This run uses the IHP SG13G2 PDK with a modified .lib file. The gates' delay, capacitance and power values were changed, so the results differ from those of the original IHP SG13G2. The other PDK files (.lef, .gds, wire RC) are unchanged.

## src/rtl/apb4_master_bridge.sv

```systemverilog
// apb4_master_bridge: turns a valid/ready request/response handshake into
// APB4 SETUP/ACCESS transfers, one at a time, honouring PREADY wait states.
// Optional feature macro: APB4_MASTER_TIMEOUT_EN aborts an ACCESS phase that
// has waited TIMEOUT_CYCLES cycles with PREADY low (rsp_err = 1, rsp_rdata = 0).
module apb4_master_bridge #(
    parameter int PADDR_SIZE     = 32,
    parameter int PDATA_SIZE     = 32,
    parameter int TIMEOUT_CYCLES = 255
) (
    input  logic                      PCLK,
    input  logic                      PRESETn,
    input  logic                      req_valid,
    output logic                      req_ready,
    input  logic [PADDR_SIZE-1:0]     req_addr,
    input  logic                      req_write,
    input  logic [PDATA_SIZE-1:0]     req_wdata,
    input  logic [PDATA_SIZE/8-1:0]   req_strb,
    input  logic [2:0]                req_prot,
    output logic                      rsp_valid,
    input  logic                      rsp_ready,
    output logic [PDATA_SIZE-1:0]     rsp_rdata,
    output logic                      rsp_err,
    output logic                      PSEL,
    output logic                      PENABLE,
    output logic                      PWRITE,
    output logic [PADDR_SIZE-1:0]     PADDR,
    output logic [PDATA_SIZE-1:0]     PWDATA,
    output logic [PDATA_SIZE/8-1:0]   PSTRB,
    output logic [2:0]                PPROT,
    input  logic [PDATA_SIZE-1:0]     PRDATA,
    input  logic                      PREADY,
    input  logic                      PSLVERR
);

    localparam int STRB_W = PDATA_SIZE / 8;

    if (TIMEOUT_CYCLES < 1) begin : g_bad_timeout
        $error("TIMEOUT_CYCLES must be at least 1");
    end

    typedef enum logic [1:0] {IDLE, SETUP, ACCESS, RESP} state_t;

    state_t                state_q, state_d;
    logic                  psel_q, psel_d;
    logic                  penable_q, penable_d;
    logic                  pwrite_q, pwrite_d;
    logic [PADDR_SIZE-1:0] paddr_q, paddr_d;
    logic [PDATA_SIZE-1:0] pwdata_q, pwdata_d;
    logic [STRB_W-1:0]     pstrb_q, pstrb_d;
    logic [2:0]            pprot_q, pprot_d;
    logic                  rsp_valid_q, rsp_valid_d;
    logic [PDATA_SIZE-1:0] rsp_rdata_q, rsp_rdata_d;
    logic                  rsp_err_q, rsp_err_d;

`ifdef APB4_MASTER_TIMEOUT_EN
    localparam int CNT_W = $clog2(TIMEOUT_CYCLES + 1);
    logic [CNT_W-1:0]      cnt_q, cnt_d;
`endif

    // Next-state and registered-output logic; everything holds unless changed.
    always_comb begin
        state_d     = state_q;
        psel_d      = psel_q;
        penable_d   = penable_q;
        pwrite_d    = pwrite_q;
        paddr_d     = paddr_q;
        pwdata_d    = pwdata_q;
        pstrb_d     = pstrb_q;
        pprot_d     = pprot_q;
        rsp_valid_d = rsp_valid_q;
        rsp_rdata_d = rsp_rdata_q;
        rsp_err_d   = rsp_err_q;
`ifdef APB4_MASTER_TIMEOUT_EN
        cnt_d       = cnt_q;
`endif
        case (state_q)
            IDLE: begin
                if (req_valid) begin
                    // Reads must present zero strobes; zero write data keeps the bus quiet.
                    paddr_d  = req_addr;
                    pwrite_d = req_write;
                    pwdata_d = req_write ? req_wdata : '0;
                    pstrb_d  = req_write ? req_strb  : '0;
                    pprot_d  = req_prot;
                    psel_d   = 1'b1;
                    state_d  = SETUP;
                end
            end
            SETUP: begin
                penable_d = 1'b1;
                state_d   = ACCESS;
`ifdef APB4_MASTER_TIMEOUT_EN
                cnt_d     = '0;
`endif
            end
            ACCESS: begin
                if (PREADY) begin
                    psel_d      = 1'b0;
                    penable_d   = 1'b0;
                    rsp_valid_d = 1'b1;
                    rsp_rdata_d = pwrite_q ? '0 : PRDATA;
                    rsp_err_d   = PSLVERR;
                    state_d     = RESP;
                end
`ifdef APB4_MASTER_TIMEOUT_EN
                // This is the TIMEOUT_CYCLES-th waited ACCESS cycle: give up.
                else if (cnt_q == CNT_W'(TIMEOUT_CYCLES - 1)) begin
                    psel_d      = 1'b0;
                    penable_d   = 1'b0;
                    rsp_valid_d = 1'b1;
                    rsp_rdata_d = '0;
                    rsp_err_d   = 1'b1;
                    state_d     = RESP;
                end else begin
                    cnt_d = cnt_q + CNT_W'(1);
                end
`endif
            end
            RESP: begin
                if (rsp_ready) begin
                    rsp_valid_d = 1'b0;
                    state_d     = IDLE;
                end
            end
            default: state_d = IDLE;
        endcase
    end

    // State and output registers; reset drops any in-flight transfer.
    always_ff @(posedge PCLK or negedge PRESETn) begin
        if (!PRESETn) begin
            state_q     <= IDLE;
            psel_q      <= 1'b0;
            penable_q   <= 1'b0;
            pwrite_q    <= 1'b0;
            paddr_q     <= '0;
            pwdata_q    <= '0;
            pstrb_q     <= '0;
            pprot_q     <= '0;
            rsp_valid_q <= 1'b0;
            rsp_rdata_q <= '0;
            rsp_err_q   <= 1'b0;
`ifdef APB4_MASTER_TIMEOUT_EN
            cnt_q       <= '0;
`endif
        end else begin
            state_q     <= state_d;
            psel_q      <= psel_d;
            penable_q   <= penable_d;
            pwrite_q    <= pwrite_d;
            paddr_q     <= paddr_d;
            pwdata_q    <= pwdata_d;
            pstrb_q     <= pstrb_d;
            pprot_q     <= pprot_d;
            rsp_valid_q <= rsp_valid_d;
            rsp_rdata_q <= rsp_rdata_d;
            rsp_err_q   <= rsp_err_d;
`ifdef APB4_MASTER_TIMEOUT_EN
            cnt_q       <= cnt_d;
`endif
        end
    end

    assign req_ready = (state_q == IDLE);
    assign rsp_valid = rsp_valid_q;
    assign rsp_rdata = rsp_rdata_q;
    assign rsp_err   = rsp_err_q;
    assign PSEL      = psel_q;
    assign PENABLE   = penable_q;
    assign PWRITE    = pwrite_q;
    assign PADDR     = paddr_q;
    assign PWDATA    = pwdata_q;
    assign PSTRB     = pstrb_q;
    assign PPROT     = pprot_q;

endmodule

```

## config.mk

```make
export PLATFORM = ihp-sg13g2
export DESIGN_NAME = apb4_master_bridge
export DESIGN_NICKNAME = d
export VERILOG_FILES = /design/src/rtl/apb4_master_bridge.sv
export SDC_FILE = /design/constraint.sdc
export NUM_CORES = 1
export LEC_CHECK = 0
export BUFFER_PORTS_ARGS = -buffer_cell sg13g2_buf_2
export CORE_UTILIZATION = 45
export CTS_CLUSTER_DIAMETER = 80
export DETAILED_ROUTE_END_ITERATION = 8
export LIB_FILES = /design/modified/sg13g2_stdcell_typ_1p20V_25C.lib
export PLACE_DENSITY_LB_ADDON = 0.12
export RECOVER_POWER = 100
export REMOVE_ABC_BUFFERS = 1
export SETUP_SLACK_MARGIN = 0.5
export SLEW_MARGIN = 20
export SYNTH_ARGS = -nofsm -noshare
export SYNTH_HDL_FRONTEND = slang
export SYNTH_SLANG_ARGS = --single-unit
export TNS_END_PERCENT = 10
```

## constraint.sdc

```tcl
create_clock -name PCLK -period 1.5 [get_ports PCLK]
set_clock_uncertainty 0.2 [all_clocks]
set_input_delay 0.225 -clock PCLK [delete_from_list [all_inputs] [get_ports PCLK]]
set_output_delay 0.225 -clock PCLK [all_outputs]
set_load 0.1 [all_outputs]
```

## ihp-sg13g2_excerpts/config.mk

```make
# From ihp-sg13g2/config.mk (excerpt)
# A value set with ?= is a default, which the design's own settings replace.
export DONT_USE_CELLS += \
sg13g2_lgcp_1 \
sg13g2_sighold \
sg13g2_slgcp_1 \
sg13g2_dfrbp_2
export MIN_ROUTING_LAYER    ?= Metal2
export MAX_ROUTING_LAYER    ?= Metal5
```

## ihp-sg13g2_excerpts/tech.lef

```lef
# From ihp-sg13g2/lef/sg13g2_tech.lef (excerpt)
LAYER Metal2
  TYPE ROUTING ;
  DIRECTION VERTICAL ;
  PITCH 0.48 ;
  WIDTH 0.20 ;
END Metal2
LAYER Metal3
  TYPE ROUTING ;
  DIRECTION HORIZONTAL ;
  PITCH 0.42 ;
  WIDTH 0.20 ;
END Metal3
LAYER Metal4
  TYPE ROUTING ;
  DIRECTION VERTICAL ;
  PITCH 0.48 ;
  WIDTH 0.20 ;
END Metal4
LAYER Metal5
  TYPE ROUTING ;
  DIRECTION HORIZONTAL ;
  PITCH 0.42 ;
  WIDTH 0.20 ;
END Metal5
# From ihp-sg13g2/lef/sg13g2_stdcell.lef (excerpt)
SITE CoreSite
  CLASS CORE ;
  SIZE 0.48 BY 3.78 ;
END CoreSite
```

## ihp-sg13g2_excerpts/setRC.tcl

```tcl
# From ihp-sg13g2/setRC.tcl (excerpt)
# kohm/um and pF/um, for estimates until the routed wires are extracted.
set_layer_rc -layer Metal2 -resistance 2.53519E-03 -capacitance 1.69121E-04
set_layer_rc -layer Metal3 -resistance 1.54329E-03 -capacitance 1.82832E-04
set_layer_rc -layer Metal4 -resistance 6.31424E-04 -capacitance 1.66454E-04
set_layer_rc -layer Metal5 -resistance 6.84051E-04 -capacitance 8.57431E-05
set_wire_rc -signal -resistance 2.07259E-03 -capacitance 1.73072E-04
set_wire_rc -clock -resistance 2.48603E-03 -capacitance 1.44812E-04
```

## ihp-sg13g2_excerpts/modified/cells.lib

```liberty
/* modified .lib (not the original values) */
/* An excerpt, not the whole library; the values are the modified ones that the flow read. It holds,
   for a selection of cell families, the type with the most instances after synthesis. Some cells of
   the worst setup path after synthesis are included. Delay tables are given for some arcs of that
   path, cut to the rows and columns near its slews and loads. Of an arc's conditions, only those
   that set its delay on the path are kept. Further tables are examples, with their first few index
   points only. Other cells, attributes and tables are omitted. */
/* /design/modified/sg13g2_stdcell_typ_1p20V_25C.lib (modified) */
library (sg13g2_stdcell_typ_1p20V_25C) {
  delay_model : table_lookup;
  capacitive_load_unit (1,pf);
  leakage_power_unit : "1pW";
  time_unit : "1ns";
  voltage_unit : "1V";
  nom_voltage : 1.2;
  power_lut_template (POWER_7x7ds1) {
    variable_1 : input_transition_time;
    variable_2 : total_output_net_capacitance;
  }
  lu_table_template (TIMING_DELAY_7x7ds1) {
    variable_1 : input_net_transition;
    variable_2 : total_output_net_capacitance;
  }
  power_lut_template (passive_POWER_7x1ds1) {
    variable_1 : input_transition_time;
  }
  cell (sg13g2_a21oi_1) {
    area : 9.072;
    cell_leakage_power : 190.032;
    pin (Y) {
      direction : "output";
      function : "!((A1*A2)+B1)";
      timing () {
        related_pin : "A1";
        timing_sense : negative_unate;
        timing_type : combinational;
        cell_rise (TIMING_DELAY_7x7ds1) {
          index_1 ("0.0186, 0.0966, 0.174");
          index_2 ("0.001, 0.0234");
          values ( \
            "0.0464411, 0.176916", \
            "0.0719213, 0.20905", \
            "0.0858692, 0.236067" \
          );
        }
      }
    }
    pin (A1) {
      direction : "input";
      capacitance : 0.00271253;
    }
    pin (A2) {
      direction : "input";
      capacitance : 0.00274454;
    }
    pin (B1) {
      direction : "input";
      capacitance : 0.00259046;
    }
  }
  cell (sg13g2_and2_1) {
    area : 9.072;
    cell_leakage_power : 195.406;
    pin (X) {
      direction : "output";
      function : "(A*B)";
      timing () {
        related_pin : "A";
        timing_sense : positive_unate;
        timing_type : combinational;
        cell_rise (TIMING_DELAY_7x7ds1) {
          index_1 ("0.0186, 0.0966, 0.174");
          index_2 ("0.001, 0.0234, 0.039");
          values ( \
            "0.0583418, 0.118872, 0.157331", \
            "0.0866687, 0.148056, 0.186447", \
            "0.105258, 0.167372, 0.205962" \
          );
        }
      }
      internal_power () {
        related_pin : "B";
        rise_power (POWER_7x7ds1) {
          index_1 ("0.0186, 0.0966, 0.174");
          index_2 ("0.001, 0.0234, 0.039");
          values ( \
            "0.00588025, 0.00618311, 0.00618488", \
            "0.00569473, 0.00596584, 0.00603833", \
            "0.00566093, 0.00588693, 0.00591309" \
          );
        }
      }
    }
    pin (A) {
      direction : "input";
      capacitance : 0.00256799;
    }
    pin (B) {
      direction : "input";
      capacitance : 0.00256148;
    }
  }
  cell (sg13g2_buf_1) {
    area : 7.2576;
    cell_leakage_power : 141.206;
    pin (X) {
      direction : "output";
      function : "A";
    }
    pin (A) {
      direction : "input";
      capacitance : 0.00169754;
    }
  }
  cell (sg13g2_buf_16) {
    area : 45.36;
    pin (X) {
      direction : "output";
      function : "A";
      timing () {
        related_pin : "A";
        timing_sense : positive_unate;
        timing_type : combinational;
        cell_fall (TIMING_DELAY_7x7ds1) {
          index_1 ("0.0186, 0.0966");
          index_2 ("0.001, 0.3744, 0.624");
          values ( \
            "0.0473422, 0.09717, 0.123984", \
            "0.0751177, 0.125916, 0.152664" \
          );
        }
      }
    }
    pin (A) {
      direction : "input";
      capacitance : 0.0127874;
    }
  }
  cell (sg13g2_buf_8) {
    area : 23.5872;
    pin (X) {
      direction : "output";
      function : "A";
      timing () {
        related_pin : "A";
        timing_sense : positive_unate;
        timing_type : combinational;
        cell_fall (TIMING_DELAY_7x7ds1) {
          index_1 ("0.0186, 0.0966, 0.174");
          index_2 ("0.001, 0.1872");
          values ( \
            "0.0472806, 0.096438", \
            "0.0751485, 0.125213", \
            "0.0937028, 0.145391" \
          );
        }
      }
    }
    pin (A) {
      direction : "input";
      capacitance : 0.00642433;
    }
  }
  cell (sg13g2_dfrbpq_1) {
    area : 48.9888;
    cell_leakage_power : 684.091;
    pin (Q) {
      direction : "output";
      function : "IQ";
      timing () {
        related_pin : "CLK";
        timing_sense : non_unate;
        timing_type : rising_edge;
        cell_fall (TIMING_DELAY_7x7ds1) {
          index_1 ("0.0186, 0.0966, 0.174");
          index_2 ("0.001, 0.0234");
          values ( \
            "0.189771, 0.257215", \
            "0.23603, 0.303629", \
            "0.267128, 0.334692" \
          );
        }
      }
    }
    pin (CLK) {
      direction : "input";
      capacitance : 0.00199417;
      internal_power () {
        rise_power (passive_POWER_7x1ds1) {
          index_1 ("0.0186, 0.0966, 0.174");
          values ( \
            "0.00806416, 0.00778216, 0.00780144" \
          );
        }
      }
    }
    pin (D) {
      direction : "input";
      capacitance : 0.00102213;
    }
    pin (RESET_B) {
      direction : "input";
      capacitance : 0.0036624;
    }
    ff (IQ,IQN) {
      clear : "RESET_B'";
      clocked_on : "CLK";
      next_state : "D";
    }
  }
  cell (sg13g2_inv_1) {
    area : 5.4432;
    cell_leakage_power : 126.006;
    pin (Y) {
      direction : "output";
      function : "!(A)";
      timing () {
        related_pin : "A";
        timing_sense : negative_unate;
        timing_type : combinational;
        cell_rise (TIMING_DELAY_7x7ds1) {
          index_1 ("0.0186, 0.0966, 0.174");
          index_2 ("0.001, 0.0234, 0.039");
          values ( \
            "0.0146009, 0.0602768, 0.0909773", \
            "0.0282817, 0.0904391, 0.122363", \
            "0.0351161, 0.114331, 0.149978" \
          );
        }
      }
    }
    pin (A) {
      direction : "input";
      capacitance : 0.00266673;
    }
  }
  cell (sg13g2_mux2_1) {
    area : 18.144;
    cell_leakage_power : 546.873;
    pin (X) {
      direction : "output";
      function : "(!S*A0)+(S*A1)";
      timing () {
        related_pin : "S";
        timing_sense : negative_unate;
        timing_type : combinational;
        when : "(A0 * !A1)";
        cell_rise (TIMING_DELAY_7x7ds1) {
          index_1 ("0.0186, 0.0966, 0.174");
          index_2 ("0.001, 0.0234");
          values ( \
            "0.0924496, 0.147843", \
            "0.11909, 0.174567", \
            "0.135658, 0.191114" \
          );
        }
      }
      internal_power () {
        related_pin : "S";
        rise_power (POWER_7x7ds1) {
          index_1 ("0.0186, 0.0966");
          index_2 ("0.001, 0.0234");
          values ( \
            "0.00707988, 0.00737675", \
            "0.00700864, 0.00729045" \
          );
        }
      }
    }
    pin (A0) {
      direction : "input";
      capacitance : 0.00214102;
    }
    pin (A1) {
      direction : "input";
      capacitance : 0.00222115;
    }
    pin (S) {
      direction : "input";
      capacitance : 0.00388874;
    }
  }
  cell (sg13g2_nand2_1) {
    area : 7.2576;
    cell_leakage_power : 99.1196;
    pin (Y) {
      direction : "output";
      function : "!(A*B)";
    }
    pin (A) {
      direction : "input";
      capacitance : 0.00242418;
    }
    pin (B) {
      direction : "input";
      capacitance : 0.00250162;
    }
  }
  cell (sg13g2_nand2_2) {
    area : 10.8864;
    pin (Y) {
      direction : "output";
      function : "!(A*B)";
      timing () {
        related_pin : "B";
        timing_sense : negative_unate;
        timing_type : combinational;
        cell_fall (TIMING_DELAY_7x7ds1) {
          index_1 ("0.3294, 0.6408, 1.263");
          index_2 ("0.001, 0.0468, 0.078");
          values ( \
            "0.0891865, 0.258571, 0.338831", \
            "0.111332, 0.34117, 0.43971", \
            "0.14406, 0.463891, 0.592221" \
          );
        }
      }
    }
    pin (A) {
      direction : "input";
      capacitance : 0.00469696;
    }
    pin (B) {
      direction : "input";
      capacitance : 0.00479903;
    }
  }
  cell (sg13g2_nor2_2) {
    area : 10.8864;
    cell_leakage_power : 285.281;
    pin (Y) {
      direction : "output";
      function : "!(A+B)";
      timing () {
        related_pin : "A";
        timing_sense : negative_unate;
        timing_type : combinational;
        cell_rise (TIMING_DELAY_7x7ds1) {
          index_1 ("0.0186, 0.0966");
          index_2 ("0.0648, 0.108");
          values ( \
            "0.199092, 0.308937", \
            "0.227176, 0.337363" \
          );
        }
      }
    }
    pin (A) {
      direction : "input";
      capacitance : 0.00412036;
    }
    pin (B) {
      direction : "input";
      capacitance : 0.00397907;
    }
  }
  cell (sg13g2_o21ai_1) {
    area : 9.072;
    cell_leakage_power : 274.809;
    pin (Y) {
      direction : "output";
      function : "!((A1+A2)*B1)";
      timing () {
        related_pin : "A1";
        timing_sense : negative_unate;
        timing_type : combinational;
        cell_rise (TIMING_DELAY_7x7ds1) {
          index_1 ("0.0186, 0.0966, 0.174");
          index_2 ("0.001, 0.0234, 0.039");
          values ( \
            "0.0487943, 0.163248, 0.241618", \
            "0.0696043, 0.186903, 0.265481", \
            "0.0831353, 0.207148, 0.286013" \
          );
        }
      }
    }
    pin (A1) {
      direction : "input";
      capacitance : 0.00276467;
    }
    pin (A2) {
      direction : "input";
      capacitance : 0.00273929;
    }
    pin (B1) {
      direction : "input";
      capacitance : 0.0026319;
    }
  }
}
```

# results with the modified .lib
* Word-level counts from Yosys, hierarchy flattened
Index checks and enable logic that the tools add are counted.
** Word-level totals
- Logic and storage cells :: 41
- Bits of input ports :: 110
- Register bits :: 110
** Operators by class
- Eq/ne operators :: 6
- Muxes and demuxes :: 14
- Reductions and logical operators :: 10
** Operators with widths (number)
- $mux 32 :: 2
- $reduce_and 3->1 :: 3
- $pmux 2 s4 :: 1
- $mux 2 :: 3
- $ne 2x2->1 const B :: 3
- $pmux 1 s2 :: 3
- $reduce_and 2->1 :: 3
- $reduce_bool 2->1 :: 3
- $eq 2x2->1 const B :: 2
- $mux 1 :: 4
- $mux 4 :: 1
- $eq 2x1->1 const B :: 1
- $logic_not 2->1 :: 1

* Depth between registers and ports, before layout
- Word-level depth :: 3
- Gate-level depth with buffers :: 6

* Least setup slack after synthesis
Ideal clock, no wire load.
- Path kind :: register to register
- Start point :: register state_q[0]
- End point :: register paddr_q[0], in the netlist PADDR[0]
- Path slack :: 0.229 ns
- Required time :: 1.150 ns
- Library setup time :: 0.150 ns
- Arrival :: 0.922 ns
- Cell stages (with the launch flop) :: 6
- Clock period less this slack :: 1.271 ns
- Cells stage by stage :: dfrbpq_1 nor2_2 nand2_2 buf_8 buf_16 mux2_1
** Between the ends
- Cells in the longest elaborated chain, start to end :: 2
** Ends and longest elaborated chain
- from (decl) :: line 43 : state_t state_q, state_d;
- from (signal assigned) :: line 147 : state_q <= state_d;
- $logic_not 2->1
- via req_ready :: line 13 : output logic req_ready,
- $reduce_and 2->1 (no source line)
- to (signal assigned) :: line 151 : paddr_q <= paddr_d;
- to (decl) :: line 47 : logic [PADDR_SIZE-1:0] paddr_q, paddr_d;
The timed path passes the listed nets, and every way through them passes these cells.
A chain may end at the register's enable or synchronous reset.

* Final worst setup path
- Start point :: register state_q[0]
- End point :: output req_ready
** Between the ends
- Cells in the longest elaborated chain, start to end :: 1
** Ends and longest elaborated chain
- $logic_not 2->1 :: line 164 : assign req_ready = (state_q == IDLE);
- to (decl) :: line 13
Every way passes these cells.

* The excerpt's cells in the synthesized netlist
** Instances and area
- dfrbpq_1 :: number 110, total area 5388.8 um^2
- mux2_1 :: number 74, total area 1342.7 um^2
- and2_1 :: number 36, total area 326.6 um^2
- o21ai_1 :: number 35, total area 317.5 um^2
- nand2_1 :: number 33, total area 239.5 um^2
- buf_1 :: number 8, total area 58.1 um^2
- buf_16 :: number 7, total area 317.5 um^2
- a21oi_1 :: number 4, total area 36.3 um^2
- inv_1 :: number 3, total area 16.3 um^2
- buf_8 :: number 2, total area 47.2 um^2
- nand2_2 :: number 1, total area 10.9 um^2
- nor2_2 :: number 1, total area 10.9 um^2
- types not in the excerpt (8) :: number 45, total area 446.3 um^2
- total :: number 359, total area 8558.5 um^2

* Slew, load and delay along the worst setup path after synthesis
Ideal clock, no wire load.
** Start of the path
- Path kind :: register to register
- Launch clock arrival :: 0.0000 ns
** Arc by arc
- dfrbpq_1 :: arc CLK->Q, edges rise->fall, input slew 0.0000 ns, load capacitance 0.0202 pF, arc delay 0.2367 ns
- nor2_2 :: arc A->Y, edges fall->rise, input slew 0.0857 ns, load capacitance 0.1050 pF, arc delay 0.3258 ns
- nand2_2 :: arc B->Y, edges rise->fall, input slew 0.3899 ns, load capacitance 0.0063 pF, arc delay 0.1145 ns
- buf_8 :: arc A->X, edges fall->fall, input slew 0.0753 ns, load capacitance 0.0957 pF, arc delay 0.0929 ns
- buf_16 :: arc A->X, edges fall->fall, input slew 0.0390 ns, load capacitance 0.0385 pF, arc delay 0.0597 ns
- mux2_1 :: arc S->X, edges fall->rise, input slew 0.0179 ns, load capacitance 0.0010 pF, arc delay 0.0922 ns
** End of the path
- Arrival :: 0.9217 ns
- Required time :: 1.1505 ns
- Path slack :: 0.2288 ns

# results with the modified .lib
==> out/results.txt <==
Run status: complete, but fails checks
Failing checks: max-fanout violations
Minimum clock period: 1220 ps
CP Class: register to primary output
Tot Pwr: 0.0132 W
Final worst-path cycle share: 81.6%
WL Metal4: 265 microns
Layout area overhead: 41.8%
CTS clk-pin slew, worst paths: 20 ps
Synth top area share: 63.0%
Largest net degree at the start of global routing: 17
GRT Residual Overflow: 0
Leak: 890 nW
Count of input and output buffers: 218
Final setup vio count: 0
Cell Chain, Critical Path: nor2_1, buf_1
Pins Over Slew Limit: 0
RePlAce Congestion: 0.568
Pwr dens: 1080 nW/um^2
First-pass GRT wire length: 30.0 mm
Tap cells: 0
Type of the tightest min-delay check: input port to register
CP delay by family, top: buffers and inverters
DR iter-0 viols: 226
Worst r2r src: state_q[0]
Crit path from: state_q[0]
CTS Buf Count: 17
Routed wl Metal3: 8.52 mm
Synth unique cells: 20
RSZ-0062 raised after global routing: true
Nets: 831
Wire length on Metal2: 11.3 mm
Wire per inst: 27.9 microns
WP buf/inv: 1
Critical path depth in cells: 2
Max rail drop VDD: 15700 uV
CP required: 1070 ps
Die height: 173 microns
Core ar.: 18700 sq um
CP arrival: 800 ps
Clock Latency Late Sink: 220 ps
# rows: 36
# IOs: 219
Worst slew margin: 86.5%
CTS max path bufs: 2
Die width: 173 microns
Vias in the first global route: 4084
Crit. End Element: primary output
YS warnings: 1
Clk sink count: 110
Largest cells by area after synthesis: dfrbpq_1, mux2_1, and2_1, buf_16, o21ai_1
Crit path to: req_ready
Routed Antenna Nets: 0
Worst R2R Setup Slack: 320 ps
H-tree levels: 4
Initial Utilization: 45.8%
Fraction of layout cells with a size suffix above 1: 19.4%
Final hold violation count: 0
Max-fanout violation count: 1
Syn avg cell area: 23.8 sq um
Number of synthesized register bits: 110
Ant diodes: 0
Final HPWL DP: 15.1 mm
Max_cap viols: 0
Startpoint Class: register
Total Routing Usage GR: 9.02%
Worst r2r path cells: 6
Avg Vias per Cell: 5.28
CP max-delay cell: buf_1
Via count: 3807
Mapped Cells: 359
Dominant cell type by area after synthesis: dfrbpq_1
Filler cells: 927
DRC violations left: 0
Worst-margin pin slew: 340 ps
Worst hold margin: 9.10 ps
CTS root buffer: buf_4
Total wire length: 20.1 mm
Crit path largest cell delay: 270 ps
Pre-antenna DRT Iters: 4
Die ar.: 29900 sq um
CP max FO: 4
Register area share after synthesis: 63.0%
Mapped cell area: 8560 sq um
Initial antenna violation count: 0
Worst flop-to-flop path endpoint: PWDATA[27]
F_max: 817 MHz
CTS tree: done
==> through the flow <==
step	util (%)	instances	cell area, sq um	worst slack (ps)	TNS (ps)
after floorplan	-	335	8050	-518	-49910
after global placement	56.0	613	10500	380	0
after detailed placement	56.0	613	10500	331	0
after CTS	66.5	710	12400	439	0
after global routing	65.0	721	12100	208	0
final	65.0	721	12100	276	0
==> cells by family after synthesis <==
logic type	after synthesis	synth area share (%)
flip-flops	110	63.0
AND/OR/NAND/NOR	107	10.7
multiplexers	74	15.7
AO/OA/AOI/OAI	41	4.41
buffers and inverters	27	6.19
==> flip-flops by register name (all words and copies together) (netlist names), 2 cells and up <==
register	count
PPROT	3
PSTRB	4
rsp_rdata	32
PADDR	32
PWDATA	32
state_q	2
==> layer usage <==
layer   vias up  GRT usage, %  part of all wire (%)
Metal5        -             0                     0
Metal1     2021             -                     -
Metal2     1738          23.7                    56
Metal3       48          13.5                    42
Metal4        0        0.0300                   1.3
==> cell usage in the layout (no fill, tap or decap) <==
master,n
a21oi_1,4
inv_1,3
nand2b_1,32
o21ai_1,35
buf_2,111
dlygate4sd3_1,73
buf_8,23
nand2_2,2
a22oi_1,1
nand2_1,32
nand3b_1,2
dfrbpq_2,2
mux2_1,74
dfrbpq_1,108
buf_4,1
buf_1,177
buf_16,1
nor2b_1,1
nor2_1,2
a21o_1,1
and2_1,36
==> cells in the mapped netlist <==
cell      number
nand2_2        1
a22oi_1        1
nor2_1         1
buf_16         7
buf_2          2
buf_8          2
and2_1        36
a21o_1         1
o21ai_1       35
a21oi_1        4
nand3b_1       2
inv_1          3
mux2_1        74
nand2b_1      32
buf_1          8
nand2_1       33
nor2b_1        1
buf_4          5
nor2_2         1
dfrbpq_1     110
==> layout make-up <==
type                            instances  area (sq um)  area share, %
Timing Repair Buffer                  367          3680           30.3
Sequential cell                       110          5390           44.4
Clock buffer                           19           410           3.38
Multi-Input combinational cell        222          2640           21.8
Inverter                                3          16.3          0.135
==> worst min-delay path: stages <==
cell,delay (ps)
buf_2,50
a21oi_1,70
o21ai_1,40
==> worst min path at each step <==
stage / startpoint / end / depth (start not counted)
2_1_floorplan: PRDATA[0] / rsp_rdata[0] / 2
3_3_place_gp: rsp_rdata[16] / rsp_rdata[16] / 2
3_5_place_dp: rsp_rdata[13] / rsp_rdata[13] / 2
4_1_cts: req_valid / PSEL / 3
5_1_grt: req_strb[1] / PSTRB[1] / 3
6_report: req_valid / PSEL / 3
==> power by group <==
group,total [W],internal (W),switching [W]
clock,0.00111,0.000567,0.000538
combinational,0.00725,0.00134,0.00591
sequential,0.00480,0.00437,0.000432
total,0.0132,0.00628,0.00688
==> what timing repair did <==
action,in CTS,in global routing
hold endpoints to repair,70,2
gates resized for setup,56,53
setup endpoints to repair,212,199
setup buffers,7,9
pin swaps,1,4
gates cloned,0,0
hold buffers,71,2
(Power assumes the default switching activity.)
